`config.mk`:
```
export PLATFORM = asap7
export DESIGN_NAME = bus_arbiter
export DESIGN_NICKNAME = d
export VERILOG_FILES = /design/src/rtl/bus_arbiter.sv
export SDC_FILE = /design/constraint.sdc
export NUM_CORES = 1
export LEC_CHECK = 0
export BUFFER_PORTS_ARGS = -buffer_cell BUFx2_ASAP7_75t_R
export CAP_MARGIN = 20
export CORE_ASPECT_RATIO = 1.5
export CORE_MARGIN = 0.5
export CORE_UTILIZATION = 50
export CORNER = TC
export CTS_CLUSTER_SIZE = 25
export DETAILED_ROUTE_END_ITERATION = 7
export GPL_TIMING_DRIVEN = 0
export PLACE_DENSITY = 0.82
export SLEW_MARGIN = 20
export SYNTH_ARGS = -nofsm -noshare
export SYNTH_HDL_FRONTEND = slang
export SYNTH_SLANG_ARGS = --single-unit
```
`constraint.sdc`:
```
# times in ps, capacitances in fF
create_clock -name clk -period 320 [get_ports clk]
set_clock_uncertainty 10 [all_clocks]
set_input_delay 64 -clock clk [delete_from_list [all_inputs] [get_ports clk]]
set_output_delay 64 -clock clk [all_outputs]
set_load 10 [all_outputs]
```
`src/rtl/bus_arbiter.sv`:
```
// Shares one AXI4-Lite master port between the fetch stage (reads only) and the
// mem stage (loads/stores). One transaction in flight; mem wins over fetch.
module bus_arbiter (
  input  logic        clk,
  input  logic        rstn,
  // fetch side
  input  logic        f_req_valid,
  input  logic [31:0] f_req_addr,
  output logic        f_req_ready,
  output logic        f_resp_valid,
  // mem side
  input  logic        m_req_valid,
  input  logic        m_req_we,
  input  logic [31:0] m_req_addr,
  input  logic [31:0] m_req_wdata,
  input  logic [3:0]  m_req_wstrb,
  output logic        m_req_ready,
  output logic        m_resp_valid,
  // shared response
  output logic [31:0] resp_rdata,
  output logic        resp_err,
  // AXI4-Lite read address
  output logic [31:0] axi_araddr,
  output logic        axi_arvalid,
  output logic [2:0]  axi_arprot,
  input  logic        axi_arready,
  // AXI4-Lite read data
  input  logic [31:0] axi_rdata,
  input  logic [1:0]  axi_rresp,
  input  logic        axi_rvalid,
  output logic        axi_rready,
  // AXI4-Lite write address
  output logic [31:0] axi_awaddr,
  output logic        axi_awvalid,
  output logic [2:0]  axi_awprot,
  input  logic        axi_awready,
  // AXI4-Lite write data
  output logic [31:0] axi_wdata,
  output logic [3:0]  axi_wstrb,
  output logic        axi_wvalid,
  input  logic        axi_wready,
  // AXI4-Lite write response
  input  logic [1:0]  axi_bresp,
  input  logic        axi_bvalid,
  output logic        axi_bready,
  // FSM state for checkers
  output logic [2:0]  dbg_state
);

  localparam logic [2:0] S_IDLE    = 3'd0;
  localparam logic [2:0] S_RD_ADDR = 3'd1;
  localparam logic [2:0] S_RD_DATA = 3'd2;
  localparam logic [2:0] S_WR_REQ  = 3'd3;
  localparam logic [2:0] S_WR_RESP = 3'd4;

  logic [2:0]  r_state;
  logic        r_owner_f;
  logic [31:0] r_araddr;
  logic        r_arvalid;
  logic [2:0]  r_arprot;
  logic        r_rready;
  logic [31:0] r_awaddr;
  logic        r_awvalid;
  logic [2:0]  r_awprot;
  logic [31:0] r_wdata;
  logic [3:0]  r_wstrb;
  logic        r_wvalid;
  logic        r_bready;
  logic        r_f_resp_valid;
  logic        r_m_resp_valid;
  logic [31:0] r_resp_rdata;
  logic        r_resp_err;

  logic w_idle;
  logic w_m_accept;
  logic w_f_accept;
  logic w_aw_done;
  logic w_w_done;

  // Every valid/ready pair is a plain AXI-style handshake: a transfer happens on
  // a rising clk edge where both are high; the source holds valid and payload
  // stable until then. Request readies are combinational, forced low in reset.
  assign w_idle      = (r_state == S_IDLE);
  assign w_m_accept  = rstn && w_idle && m_req_valid;
  assign w_f_accept  = rstn && w_idle && f_req_valid && !m_req_valid;
  assign w_aw_done   = !r_awvalid || axi_awready;
  assign w_w_done    = !r_wvalid  || axi_wready;

  always_ff @(posedge clk or negedge rstn) begin
    if (!rstn) begin
      r_state        <= S_IDLE;
      r_owner_f      <= 1'b0;
      r_araddr       <= '0;
      r_arvalid      <= 1'b0;
      r_arprot       <= '0;
      r_rready       <= 1'b0;
      r_awaddr       <= '0;
      r_awvalid      <= 1'b0;
      r_awprot       <= '0;
      r_wdata        <= '0;
      r_wstrb        <= '0;
      r_wvalid       <= 1'b0;
      r_bready       <= 1'b0;
      r_f_resp_valid <= 1'b0;
      r_m_resp_valid <= 1'b0;
      r_resp_rdata   <= '0;
      r_resp_err     <= 1'b0;
    end else begin
      r_f_resp_valid <= 1'b0;
      r_m_resp_valid <= 1'b0;
      case (r_state)
        S_IDLE: begin
          if (w_m_accept) begin
            r_owner_f <= 1'b0;
            if (m_req_we) begin
              r_awaddr  <= m_req_addr;
              r_awprot  <= 3'b000;
              r_awvalid <= 1'b1;
              r_wdata   <= m_req_wdata;
              r_wstrb   <= m_req_wstrb;
              r_wvalid  <= 1'b1;
              r_state   <= S_WR_REQ;
            end else begin
              r_araddr  <= m_req_addr;
              r_arprot  <= 3'b000;
              r_arvalid <= 1'b1;
              r_state   <= S_RD_ADDR;
            end
          end else if (w_f_accept) begin
            r_owner_f <= 1'b1;
            r_araddr  <= f_req_addr;
            r_arprot  <= 3'b100;
            r_arvalid <= 1'b1;
            r_state   <= S_RD_ADDR;
          end
        end
        S_RD_ADDR: begin
          if (axi_arready) begin
            r_arvalid <= 1'b0;
            r_rready  <= 1'b1;
            r_state   <= S_RD_DATA;
          end
        end
        S_RD_DATA: begin
          if (axi_rvalid) begin
            r_rready       <= 1'b0;
            r_resp_rdata   <= axi_rdata;
            r_resp_err     <= (axi_rresp != 2'b00);
            r_f_resp_valid <= r_owner_f;
            r_m_resp_valid <= !r_owner_f;
            r_state        <= S_IDLE;
          end
        end
        S_WR_REQ: begin
          // AW and W complete independently, in either order or together.
          if (r_awvalid && axi_awready) r_awvalid <= 1'b0;
          if (r_wvalid && axi_wready)   r_wvalid  <= 1'b0;
          if (w_aw_done && w_w_done) begin
            r_bready <= 1'b1;
            r_state  <= S_WR_RESP;
          end
        end
        S_WR_RESP: begin
          if (axi_bvalid) begin
            r_bready       <= 1'b0;
            r_resp_err     <= (axi_bresp != 2'b00);
            r_resp_rdata   <= '0;
            r_m_resp_valid <= 1'b1;
            r_state        <= S_IDLE;
          end
        end
        default: r_state <= S_IDLE;
      endcase
    end
  end

  assign f_req_ready  = w_f_accept;
  assign m_req_ready  = w_m_accept;
  assign f_resp_valid = r_f_resp_valid;
  assign m_resp_valid = r_m_resp_valid;
  assign resp_rdata   = r_resp_rdata;
  assign resp_err     = r_resp_err;
  assign axi_araddr   = r_araddr;
  assign axi_arvalid  = r_arvalid;
  assign axi_arprot   = r_arprot;
  assign axi_rready   = r_rready;
  assign axi_awaddr   = r_awaddr;
  assign axi_awvalid  = r_awvalid;
  assign axi_awprot   = r_awprot;
  assign axi_wdata    = r_wdata;
  assign axi_wstrb    = r_wstrb;
  assign axi_wvalid   = r_wvalid;
  assign axi_bready   = r_bready;
  assign dbg_state    = r_state;

endmodule

```
# Yosys cells after proc, flatten, opt, wreduce, memory -nomap -nowiden
# Cells that the tools add are included.
# classes
muxes	43
eq_ne	15
reduce_logical	32
# op_table
cell	count
32-bit two-way mux	5
32-bit one-hot mux with 2 select lines	1
3-bit two-way mux	9
1-bit two-way mux	19
2-bit inequality test (second input constant)	9
2-bit nonzero test	8
3-bit one-hot mux with 5 select lines	1
3-bit AND reduction	5
1-bit one-hot mux with 2 select lines	7
4-bit AND reduction	3
1-bit logical AND	7
3-bit by 2-bit == test with 1-bit output (second input constant)	2
3-bit inequality test (second input constant)	2
5-bit AND reduction	1
1-bit zero test	4
3-bit by 1-bit == test with 1-bit output (second input constant)	1
3-bit == test (second input constant)	1
3-bit zero test	1
1-bit logical OR	2
2-bit two-way mux	1
2-bit AND reduction	1
# totals
input_bits	146
reg_bits	147
output_inout_bits	151
wordCells	106

# Longest topological paths before layout
# Gate-level depths: netlist (run 1).
# depth
ltp_word	7
mapped_depth	8
ltp_nobuf	5

# Least setup slack after synthesis (run 1)
# Ideal clock, no wire load.
# synth_timing
path_kind	register -> output
from	register r_state[0] (netlist: dbg_state[0])
to	output port m_req_ready
setup_slack_ps	36.9
t_required_ps	246.0
arrival_time_ps	209.1
path_buffers	2
stages_incl_launch_ff	6
cell_sequence	DFFASRHQNx1 BUFx4f AND4x2 NAND2x2 INVx3 BUFx3
# synth_between
elab_chain_len	3
# synth_rtl
item	line_no	source
from (decl)	56	logic [2:0] r_state;
from (signal assigned)	91	r_state <= S_IDLE;
from (signal assigned)	122	r_state <= S_WR_REQ;
from (signal assigned)	127	r_state <= S_RD_ADDR;
3-bit zero test	83	assign w_idle = (r_state == S_IDLE);
1-bit logical AND (2 in series)	84	assign w_m_accept = rstn && w_idle && m_req_valid;
to (decl)	17	output logic m_req_ready,
# Every way passes these cells.

# Final worst setup path (run 1)
# layout_timing
from	register r_state[2] (netlist: dbg_state[2])
to	output port f_req_ready
# layout_between
elab_chain_len	4
# layout_rtl
item	line_no	source
3-bit zero test	83	
1-bit logical AND (3 in series)	85	assign w_f_accept = rstn && w_idle && f_req_valid && !m_req_valid;
to (decl)	9	output logic f_req_ready,
# Every way passes these cells.

==> metrics.md, run 1 <==
| Metric | Value |
|---|---|
| Tot GR Track Use | `0.133` |
| Gr ovfl total | `0` |
| Slew HR | `0.291` |
| Synth-to-layout area growth | `47.4%` |
| Yosys warnings | `1` |
| Worst setup path class | `reg -> out` |
| DR vias/cell | `5.97` |
| Max Cap Viol | `0` |
| Final wirelength | `around 2.4 mm` |
| Mean post-synth cell area | `0.152 sq um` |
| Vias in the first global route | `7958` |
| Ratio of cells with drive above 1 in the final layout | `0.489` |
| Die height | `18.2 um` |
| Share of the synthesized area in the top cell type | `0.560` |
| Slew @ Worst Pin | `227 ps` |
| Smallest setup slack after layout | `-3.29 ps` |
| Final antenna diode count | `0` |
| Minimum clock period | `~320 ps` |
| Ranking of synthesized cells by area | `DFFASRHQNx1 (56%), INVx1 (6.4%), AND2x2 (6.0%)` |
| Critical-path cell list | `AND4x2, AND3x4, BUFx12f` |
| Critical path fanouts, max | `3` |
| Compound-Gate Fraction of Synth Area | `0.212` |
| Post-layout net count | `roughly 1400` |
| Leakage | `0.106 uW` |
| First-pass GRT wire length | `3.76 mm` |
| Netlist cell types | `31` |
| Via count | `8079` |
| DR iter-0 viols | `152` |
| Worst path required time | `246 ps` |
| Worst setup SP type | `flip-flop` |
| Largest stage delay on the critical path | `62 ps` |
| Initial Utilization | `0.506` |
| Final Hold Vio Count | `0` |
| Post-synthesis sequential area ratio | `0.560` |
| Num CTS Buffers | `17` |
| Fin Hold WS | `6.48 ps` |
| CTS clock-pin slew for the worst setup and hold paths | `15 ps` |
| CP endpoint kind | `output port` |
| Yosys reg bits | `about 150` |
| Htree depth | `4` |
| Area of the core | `between 150 and 200 sq um` |
| Setup-failing EPs final | `1` |
| CTS tree | `done` |
| HPWL Detailed | `about 1.8 mm` |
| M3 routed WL | `approximately 1.3 mm` |
| Final worst-path cycle share | `1.01` |
| M3 Usage GRT | `0.292` |
| # IOs | `297` |
| XOR/XNOR Fraction of Synth Area | `0` |
| Mapped Cells | `644` |
| PortBufs | `291` |
| Post-route DRC | `0` |
| Post-synthesis adder-cell area fraction | `0` |
| M2 Usage GRT | `0.265` |
| Post-route ant nets | `0` |
| First-pass DRT Iterations | `3` |
| Clock buffer depth | `2` |
| Yosys top cell by area | `DFFASRHQNx1` |
| Slowest-stage cell, CP | `DFFASRHQNx1` |
| Largest net degree at the start of global routing | `52` |
| Worst Hold Class | `in -> reg` |
| Busiest grt layer | `M3` |
| Syn Std Cell Area | `between 90 and 100 sq um` |
| Main synth FF type | `DFFASRHQNx1` |
| Power Density | `around 25000 nW/um^2` |
| Maximum VDD drop | `11400 uV` |
| Die width | `between 10 and 15 um` |
| M4 routed WL | `around 240 um` |
| Fmax | `3090 MHz` |
| Arrival time at the worst endpoint | `about 250 ps` |
| GR Util M4 | `0.0345` |
| Power Total | `3600 uW` |
| CTS Sinks | `145` |
| RSZ-0062 raised after global routing | `yes` |
| Fillers | `948` |
| Skew-Pair Late Insertion Delay | `83 ps` |
| Final GP Congestion | `0.561` |
| Post-synthesis simple-gate area fraction | `0.117` |
| Final Util | `0.746` |
| # rows | `63` |
| Largest family of logic cells by synthesized area | `compound AO/OA/AOI/OAI gates` |
| Status | `complete, but fails checks` |
| Post-synth ARST share | `1.00` |
| Failing checks | `negative setup slack` |
| Clock root buffer | `BUFx4` |
| Final Max Slew Viols | `0` |
| Routed len/inst | `~1.8 um` |
| WL M2 | `720 um` |
| Die footprint | `~230 sq um` |
## through the flow
| stage | setup slack [ps] | std cells | setup TNS, ps | cell area [sq um] |
|---|---|---|---|---|
| finish | -3.29 | 1353 | -3.29 | 145 |
| global route | -15.6 | 1353 | -28.1 | 145 |
| CTS | -16.2 | 1350 | -28.1 | 144 |
| detailed placement | -118 | 1211 | -7212 | 130 |
| global placement | -335 | 1209 | -31801 | 129 |
| floorplan | 36.9 | 792 | 0 | 105 |
## sequential cells by signal (all words and copies together), names as in the netlist, 3 cells and up
signal	count
axi_wdata	32
dbg_state	3
axi_araddr	32
axi_wstrb	4
axi_awaddr	32
resp_rdata	32
## cell usage after synthesis, types with 2 or more instances
| cell type | n |
|---|---|
| AND2x2 | 67 |
| AND3x1 | 4 |
| AND4x1 | 3 |
| AO21x1 | 31 |
| AO21x2 | 40 |
| AO22x1 | 32 |
| AOI21x1 | 35 |
| AOI22x1 | 34 |
| BUFx12f | 2 |
| BUFx2 | 25 |
| BUFx3 | 6 |
| BUFx4f | 4 |
| BUFx6f | 6 |
| DFFASRHQNx1 | 145 |
| INVx1 | 143 |
| INVx2 | 3 |
| NAND2x1 | 39 |
| NAND2x2 | 2 |
| NOR2x1 | 4 |
| OA21x2 | 4 |
| OR3x1 | 3 |
| OR4x1 | 3 |
## cell usage in the layout, fill, tap and decap left out, types with 3 or more instances in the layout
cell	netlist	final
NOR2x1	4	4
AND4x1	3	3
INVx3	1	6
OA21x2	4	4
INVx1	143	143
AO22x1	32	32
TIEHIx1	1	145
AO21x1	31	31
AO21x2	40	40
BUFx2	25	416
NAND2x1	39	39
INVx2	3	3
AOI21x1	35	35
OR3x1	3	3
BUFx3	6	15
BUFx6f	6	7
AND3x1	4	3
AND2x2	67	67
DFFASRHQNx1	145	145
BUFx10	0	19
AOI22x1	34	34
TIELOx1	1	5
BUFx12f	2	4
OR4x1	3	3
## final timing paths
kind,from,slack [ps],cells after the start,endpoint
hold / removal,m_req_wdata[31],6,3,axi_wdata[31]$_DFFE_PN0P_
hold reg to reg,axi_araddr[4]$_DFFE_PN0P_,46,1,axi_araddr[4]$_DFFE_PN0P_
min in group asynchronous,rstn,23,4,resp_rdata[24]$_DFFE_PN0P_
setup / recovery,dbg_state[2]$_DFFE_PN0P_,-3,3,f_req_ready
setup reg to reg,dbg_state[2]$_DFFE_PN0P_,8,9,axi_araddr[3]$_DFFE_PN0P_
max in group asynchronous,rstn,198,3,axi_awaddr[17]$_DFFE_PN0P_
## routing by layer
metal  vias up  share of wire
M7           -              0
M6           0         0.0021
M5          10          0.068
M4         201           0.10
M3         651           0.53
M2        4205           0.30
M1        3012              -
## cell families (layout without fill, tap and decap cells)
family,Yosys count,after routing
other,2,150
buffers and inverters,190,625
DFF,145,145
and+or+nand+nor,128,128
AOI/OAI and AO/OA,179,179
## worst max-delay path, delay by kind of cell (launching register included)
family,cells,cell delay (ps)
flops,1,62
simple gates,2,82
buf+inv,1,21
## where the power goes
group	switching [uW]	internal [uW]
clock network	207	287
registers	114	908
logic	1480	606
## cell type report
cell class	count	area, sq um	area share
Clock buffer	22	4.33	0.0300
Inverter	147	6.53	0.0452
Clock inverter	8	0.612	0.00424
Tap cell	126	3.67	0.0254
Tie cell	150	6.56	0.0454
Multi-Input combinational cell	307	32.4	0.224
Timing Repair Buffer	409	31.7	0.219
Buffer	39	3.81	0.0263
Sequential cell	145	55.0	0.380
## timing repair
item,CTS,global route
hold endpoints to repair,118,49
setup endpoints to repair,2,39
pin swaps,3,3
hold buffers,102,3
cloned,1,1
resized for setup,17,0
setup buffers,7,2
(Power assumes the default switching activity.)
==> run 2: changes to the inputs <==
SETUP_SLACK_MARGIN = 2.0   (was unset)
==> run 2 against run 1 <==
The flow still finishes with violations (negative setup slack). Final cell count grew 0.37%. Worst hold slack improved by 0.28 ps. Non-clock buffer count increased by 5. Sequential power about the same.
==> metrics.md, run 2 (synthesized netlist as in run 1, its figures left out) <==
| Metric | Value |
|---|---|
| PortBufs | `291` |
| Synth-to-layout area growth | `47.9%` |
| Hold Path End | `axi_wdata[31]$_DFFE_PN0P_` |
| # IOs | `297` |
| Worst hold start | `m_req_wdata[31]` |
| Largest net degree at the start of global routing | `50` |
| R2r setup slk | `about 13 ps` |
| Die height | `18.2 um` |
| Slowest-stage cell, CP | `DFFASRHQNx1` |
| Smallest setup slack after layout | `-14.9 ps` |
| Final non-filler cell total | `1358` |
| Slew @ Worst Pin | `approximately 230 ps` |
| First-pass DRT Iterations | `4` |
| Most common library cell in the layout ignoring fill and taps | `BUFx2` |
| Fin Hold WS | `6.75 ps` |
| Placed Instances | `1211` |
| Post-route DRC | `0` |
| Final Max Slew Viols | `0` |
| WL M2 | `around 720 um` |
| Fmax | `2990 MHz` |
| First-pass GRT wire length | `3.78 mm` |
| Final Hold Vio Count | `0` |
| Gr ovfl total | `0` |
| DR vias/cell | `5.98` |
| DR iter-0 viols | `155` |
| Hold path depth | `3` |
| Area of the core | `194 sq um` |
| Final GP Congestion | `0.561` |
| Maximum VDD drop | `11400 uV` |
| Setup-failing EPs final | `2` |
| Slew HR | `0.267` |
| Ratio of cells with drive above 1 in the final layout | `0.492` |
| Final antenna diode count | `0` |
| # rows | `63` |
| Critical-path cell list | `AND4x2, BUFx6f, AND3x4, BUFx12f` |
| Worst setup startpoint | `dbg_state[2]$_DFFE_PN0P_` |
| Critical path fanouts, max | `2` |
| Clock buffer depth | `2` |
| Most frequent cells in the layout | `BUFx2 (416), DFFASRHQNx1 (145), TIEHIx1 (145)` |
| Final wirelength | `2.42 mm` |
| Via count | `8120` |
| Initial Utilization | `0.506` |
| RR Startpoint | `dbg_state[2]$_DFFE_PN0P_` |
| Post-route ant nets | `0` |
| CTS tree | `done` |
| Worst path required time | `246 ps` |
| Die footprint | `between 200 and 250 sq um` |
| Max Cap Viol | `0` |
| Routed len/inst | `1.78 um` |
| CTS Sinks | `145` |
| CTS clock-pin slew for the worst setup and hold paths | `16 ps` |
| Failing checks | `negative setup slack` |
| Skew-Pair Late Insertion Delay | `83 ps` |
| Post-layout net count | `1367` |
| Worst setup SP type | `flip-flop` |
| M3 routed WL | `approximately 1.3 mm` |
| FF-to-FF End | `axi_araddr[9]$_DFFE_PN0P_` |
| Arrival time at the worst endpoint | `approximately 260 ps` |
| Clock root buffer | `BUFx4` |
| Vias in the first global route | `roughly 8000` |
| CP endpoint kind | `output port` |
| Die width | `roughly 12 um` |
| HPWL Detailed | `about 1.8 mm` |
| R2R depth | `9` |
| Tot GR Track Use | `0.134` |
| Power Density | `24800 nW/um^2` |
| M4 routed WL | `approximately 250 um` |
| Num CTS Buffers | `17` |
| Worst setup path class | `reg -> out` |
| Worst Hold Class | `in -> reg` |
| RSZ-0062 raised after global routing | `yes` |
| Largest stage delay on the critical path | `62 ps` |
| Status | `complete, but fails checks` |
| Htree depth | `4` |
| Leakage | `~0.11 uW` |
| Minimum clock period | `about 330 ps` |
| Final worst-path cycle share | `1.05` |
run 2: cell count changes in the layout (fill, tap and decap cells not counted):
cell,change
BUFx3,+3
AND3x1,-1
AND3x2,+1
BUFx10,+1
BUFx12f,+1
BUFx16f,-1
BUFx4f,+1
INVx3,+1
INVx5,-1
run 2: critical path, delay by kind of cell (launching register included):
| kind | cells | cell delay (ps) |
|---|---|---|
| buf+inv | 2 | 41 |
| flops | 1 | 62 |
| simple gates | 2 | 73 |
run 2: final cells by class:
type / count / area, sq um
Clock buffer: 22 / 4.33
Sequential cell: 145 / 55.0
Tie cell: 150 / 6.56
Tap cell: 126 / 3.67
Inverter: 147 / 6.50
Buffer: 40 / 4.07
Multi-Input combinational cell: 307 / 32.5
Clock inverter: 8 / 0.612
Timing Repair Buffer: 413 / 31.9
Fill cell: 922 / 48.7
run 2: layer usage:
layer,share of wire,track usage,vias to the layer above
M7,0,0,-
M4,0.10,0.0341,204
M3,0.53,0.293,632
M6,0.0021,0.00799,0
M2,0.30,0.269,4252
M1,-,-,3022
M5,0.068,0.0550,10
run 2: through the flow:
stage	power (uW)	area, sq um	utilization	TNS (ps)	setup slack [ps]
2_1_floorplan	2620	105	-	0	36.9
3_3_place_gp	3040	129	0.668	-31801	-335
3_5_place_dp	3050	130	0.673	-7212	-118
4_1_cts	3600	145	0.748	-53.3	-28.9
5_1_grt	3690	145	0.749	-51.5	-27.2
6_report	3600	145	0.749	-25.4	-14.9
run 2: how the worst max path moves through the flow:
stage	end	slack (ps)	depth (start not counted)
finish	f_req_ready	-15	4
global route	f_req_ready	-27	4
CTS	f_req_ready	-29	5
detailed placement	m_req_ready	-118	7
global placement	m_req_ready	-335	6
floorplan	m_req_ready	37	5
run 2: where the power goes:
| part | internal (uW) | total, uW | switching [uW] |
|---|---|---|---|
| sequential | 908 | 1020 | 115 |
| clock | 287 | 495 | 208 |
| combinational | 605 | 2080 | 1480 |
| total | 1800 | 3600 | 1800 |
run 2: repair_timing:
| action | 4_1_cts | 5_1_grt |
|---|---|---|
| gates resized for setup | 21 | 2 |
| hold buffers | 105 | 0 |
| endpoints found under the hold margin | 118 | 0 |
| pin swaps | 3 | 2 |
| cloned | 1 | 1 |
| setup endpoints to repair | 2 | 61 |
| setup buffers | 9 | 4 |
==> run 3: changes to the inputs <==
--- a/constraint.sdc
+++ b/constraint.sdc
@@ -5,2 +5,2 @@
 set_output_delay 64 -clock clk [all_outputs]
-set_load 10 [all_outputs]
+set_load 2 [all_outputs]
==> run 3 against run 2 <==
The run still ends with negative setup slack unresolved. First-iteration DRC count down 35%. Flip-flop and latch count unchanged. Combinational power down 40%. Register-to-register slack better by 3 ps. Worst setup slack better by 6.4 ps. Count of clock-buffer cells in the layout unchanged. Largest power group unchanged. Core utilization down 0.35 points. Highest routed layer unchanged. Non-clock buffer count down 3. Die area unchanged.
==> metrics.md, run 3 (synthesized netlist as in run 1, its figures left out) <==
| Metric | Value |
|---|---|
| DR iter-0 viols | `between 100 and 150` |
| First-pass DRT Iterations | `2` |
| Worst path required time | `about 250 ps` |
| Fillers | `932` |
| Area of the core | `194 sq um` |
| Synth-to-layout area growth | `47.2%` |
| Num CTS Buffers | `17` |
| Arrival time at the worst endpoint | `~250 ps` |
| Vias in the first global route | `7968` |
| Ratio of cells with drive above 1 in the final layout | `0.490` |
| Final Util | `0.745` |
| CTS clock-pin slew for the worst setup and hold paths | `15 ps` |
| Die height | `18.2 um` |
| Placed Instances | `1211` |
| Initial Utilization | `0.506` |
| Maximum VDD drop | `7030 uV` |
| Final Max Slew Viols | `0` |
| Final wirelength | `2.40 mm` |
| Skew-Pair Late Insertion Delay | `82 ps` |
| Die footprint | `226 sq um` |
| Worst Hold Class | `in -> reg` |
| Worst setup path class | `reg -> out` |
| CP endpoint kind | `output port` |
| Minimum clock period | `approximately 330 ps` |
| Routed len/inst | `between 1.5 and 2 um` |
| DR vias/cell | `5.96` |
| Power Density | `19100 nW/um^2` |
| Post-route DRC | `0` |
| Most common library cell in the layout ignoring fill and taps | `BUFx2` |
| Final antenna diode count | `0` |
| Setup TNS | `-12.2 ps` |
| Most frequent cells in the layout | `BUFx2 (418), DFFASRHQNx1 (145), TIEHIx1 (145)` |
| Clock buffer depth | `2` |
| Largest net degree at the start of global routing | `50` |
| CTS Sinks | `145` |
| Gr ovfl total | `0` |
| Failing checks | `negative setup slack` |
| Via count | `slightly above 8000` |
| Leakage | `0.105 uW` |
| HPWL Detailed | `1.75 mm` |
| Critical-path cell list | `AND4x2, BUFx6f, AND3x4, BUFx6f` |
| Htree depth | `4` |
| Post-layout net count | `1364` |
| CTS tree | `done` |
| # IOs | `297` |
| First-pass GRT wire length | `around 3.8 mm` |
| Post-route ant nets | `0` |
| Slew @ Worst Pin | `232 ps` |
| Clock root buffer | `BUFx4` |
| Smallest setup slack after layout | `-8.55 ps` |
| Fin Hold WS | `7.03 ps` |
| Status | `complete, but fails checks` |
| Slew HR | `0.275` |
| CP top delay family | `simple AND/OR/NAND/NOR gates` |
| Setup-failing EPs final | `2` |
| Tot GR Track Use | `0.133` |
| Final Hold Vio Count | `0` |
| PortBufs | `291` |
| Die width | `12.4 um` |
| # rows | `63` |
| Final non-filler cell total | `about 1400` |
| Largest stage delay on the critical path | `between 60 and 70 ps` |
| CP dominant cell by count | `BUFx6f` |
| Final GP Congestion | `0.561` |
| Worst setup SP type | `flip-flop` |
| Critical path fanouts, max | `2` |
| Slowest-stage cell, CP | `DFFASRHQNx1` |
| RSZ-0062 raised after global routing | `yes` |
| Final worst-path cycle share | `1.03` |
| Fmax | `about 3000 MHz` |
| Crit path buf inv count | `2` |
| Max Cap Viol | `0` |
[run 3: changes by cell type in the layout (fill, tap and decap cells not counted)]
cell / change
BUFx2: +2
BUFx3: -4
BUFx12f: -3
AND3x1: +1
BUFx6f: +3
AND3x2: -1
BUFx4f: -1
[run 3: stage by stage]
step | area [sq um] | setup WS [ps] | power, uW
finish | 144 | -8.55 | 2760
global route | 144 | -21.0 | 2840
CTS | 145 | -22.8 | 2760
detailed placement | 130 | -101 | 2220
global placement | 129 | -318 | 2210
floorplan | 105 | 43.1 | 1790
[run 3: area by class of cell]
type	instances	area, sq um	share of cell area
timing repair buffer	410	31.4	0.217
clock buffer	22	4.33	0.0300
tap	126	3.67	0.0254
inverter	147	6.50	0.0450
buffer	40	3.95	0.0274
sequential	145	55.0	0.381
clock inverter	8	0.612	0.00424
tie	150	6.56	0.0454
multi-input combinational	307	32.4	0.225
[run 3: power by group]
part           internal [uW]  total [uW]  switching, uW
combinational            585        1240            654
sequential               908        1020            115
clock                    287         494            206
[run 3: layer usage]
layer / track usage / vias to the layer above / wire [um]
M1: - / 3016 / -
M2: 0.266 / 4212 / 721
M3: 0.291 / 632 / 1270
M4: 0.0334 / 207 / 237
M5: 0.0563 / 10 / 164
M6: 0.00799 / 0 / 5
M7: 0 / - / 0
[run 3: path summary, 6_finish.rpt]
check / endpoint / depth (start not counted) / start / slack [ps]
max: f_req_ready / 4 / dbg_state[2]$_DFFE_PN0P_ / -9
min in group asynchronous: axi_wdata[3]$_DFFE_PN0P_ / 3 / rstn / 10
max reg2reg: axi_araddr[8]$_DFFE_PN0P_ / 9 / dbg_state[2]$_DFFE_PN0P_ / 16
max in group asynchronous: axi_awaddr[21]$_DFFE_PN0P_ / 2 / rstn / 210
min reg2reg: axi_araddr[4]$_DFFE_PN0P_ / 1 / axi_araddr[4]$_DFFE_PN0P_ / 46
min: axi_wdata[31]$_DFFE_PN0P_ / 3 / m_req_wdata[31] / 7
[run 3: worst min-delay path, delay by kind of cell]
kind | cells | cell delay, ps
simple gates | 1 | 18
buf+inv | 1 | 15
compound gates | 1 | 17
[run 3: repair_timing]
item,in CTS,in global routing
resized for setup,15,0
pin swaps,3,2
setup buffers,9,2
cloned,1,0
setup endpoints to repair,2,59
hold endpoints to repair,118,0
hold buffers,105,0
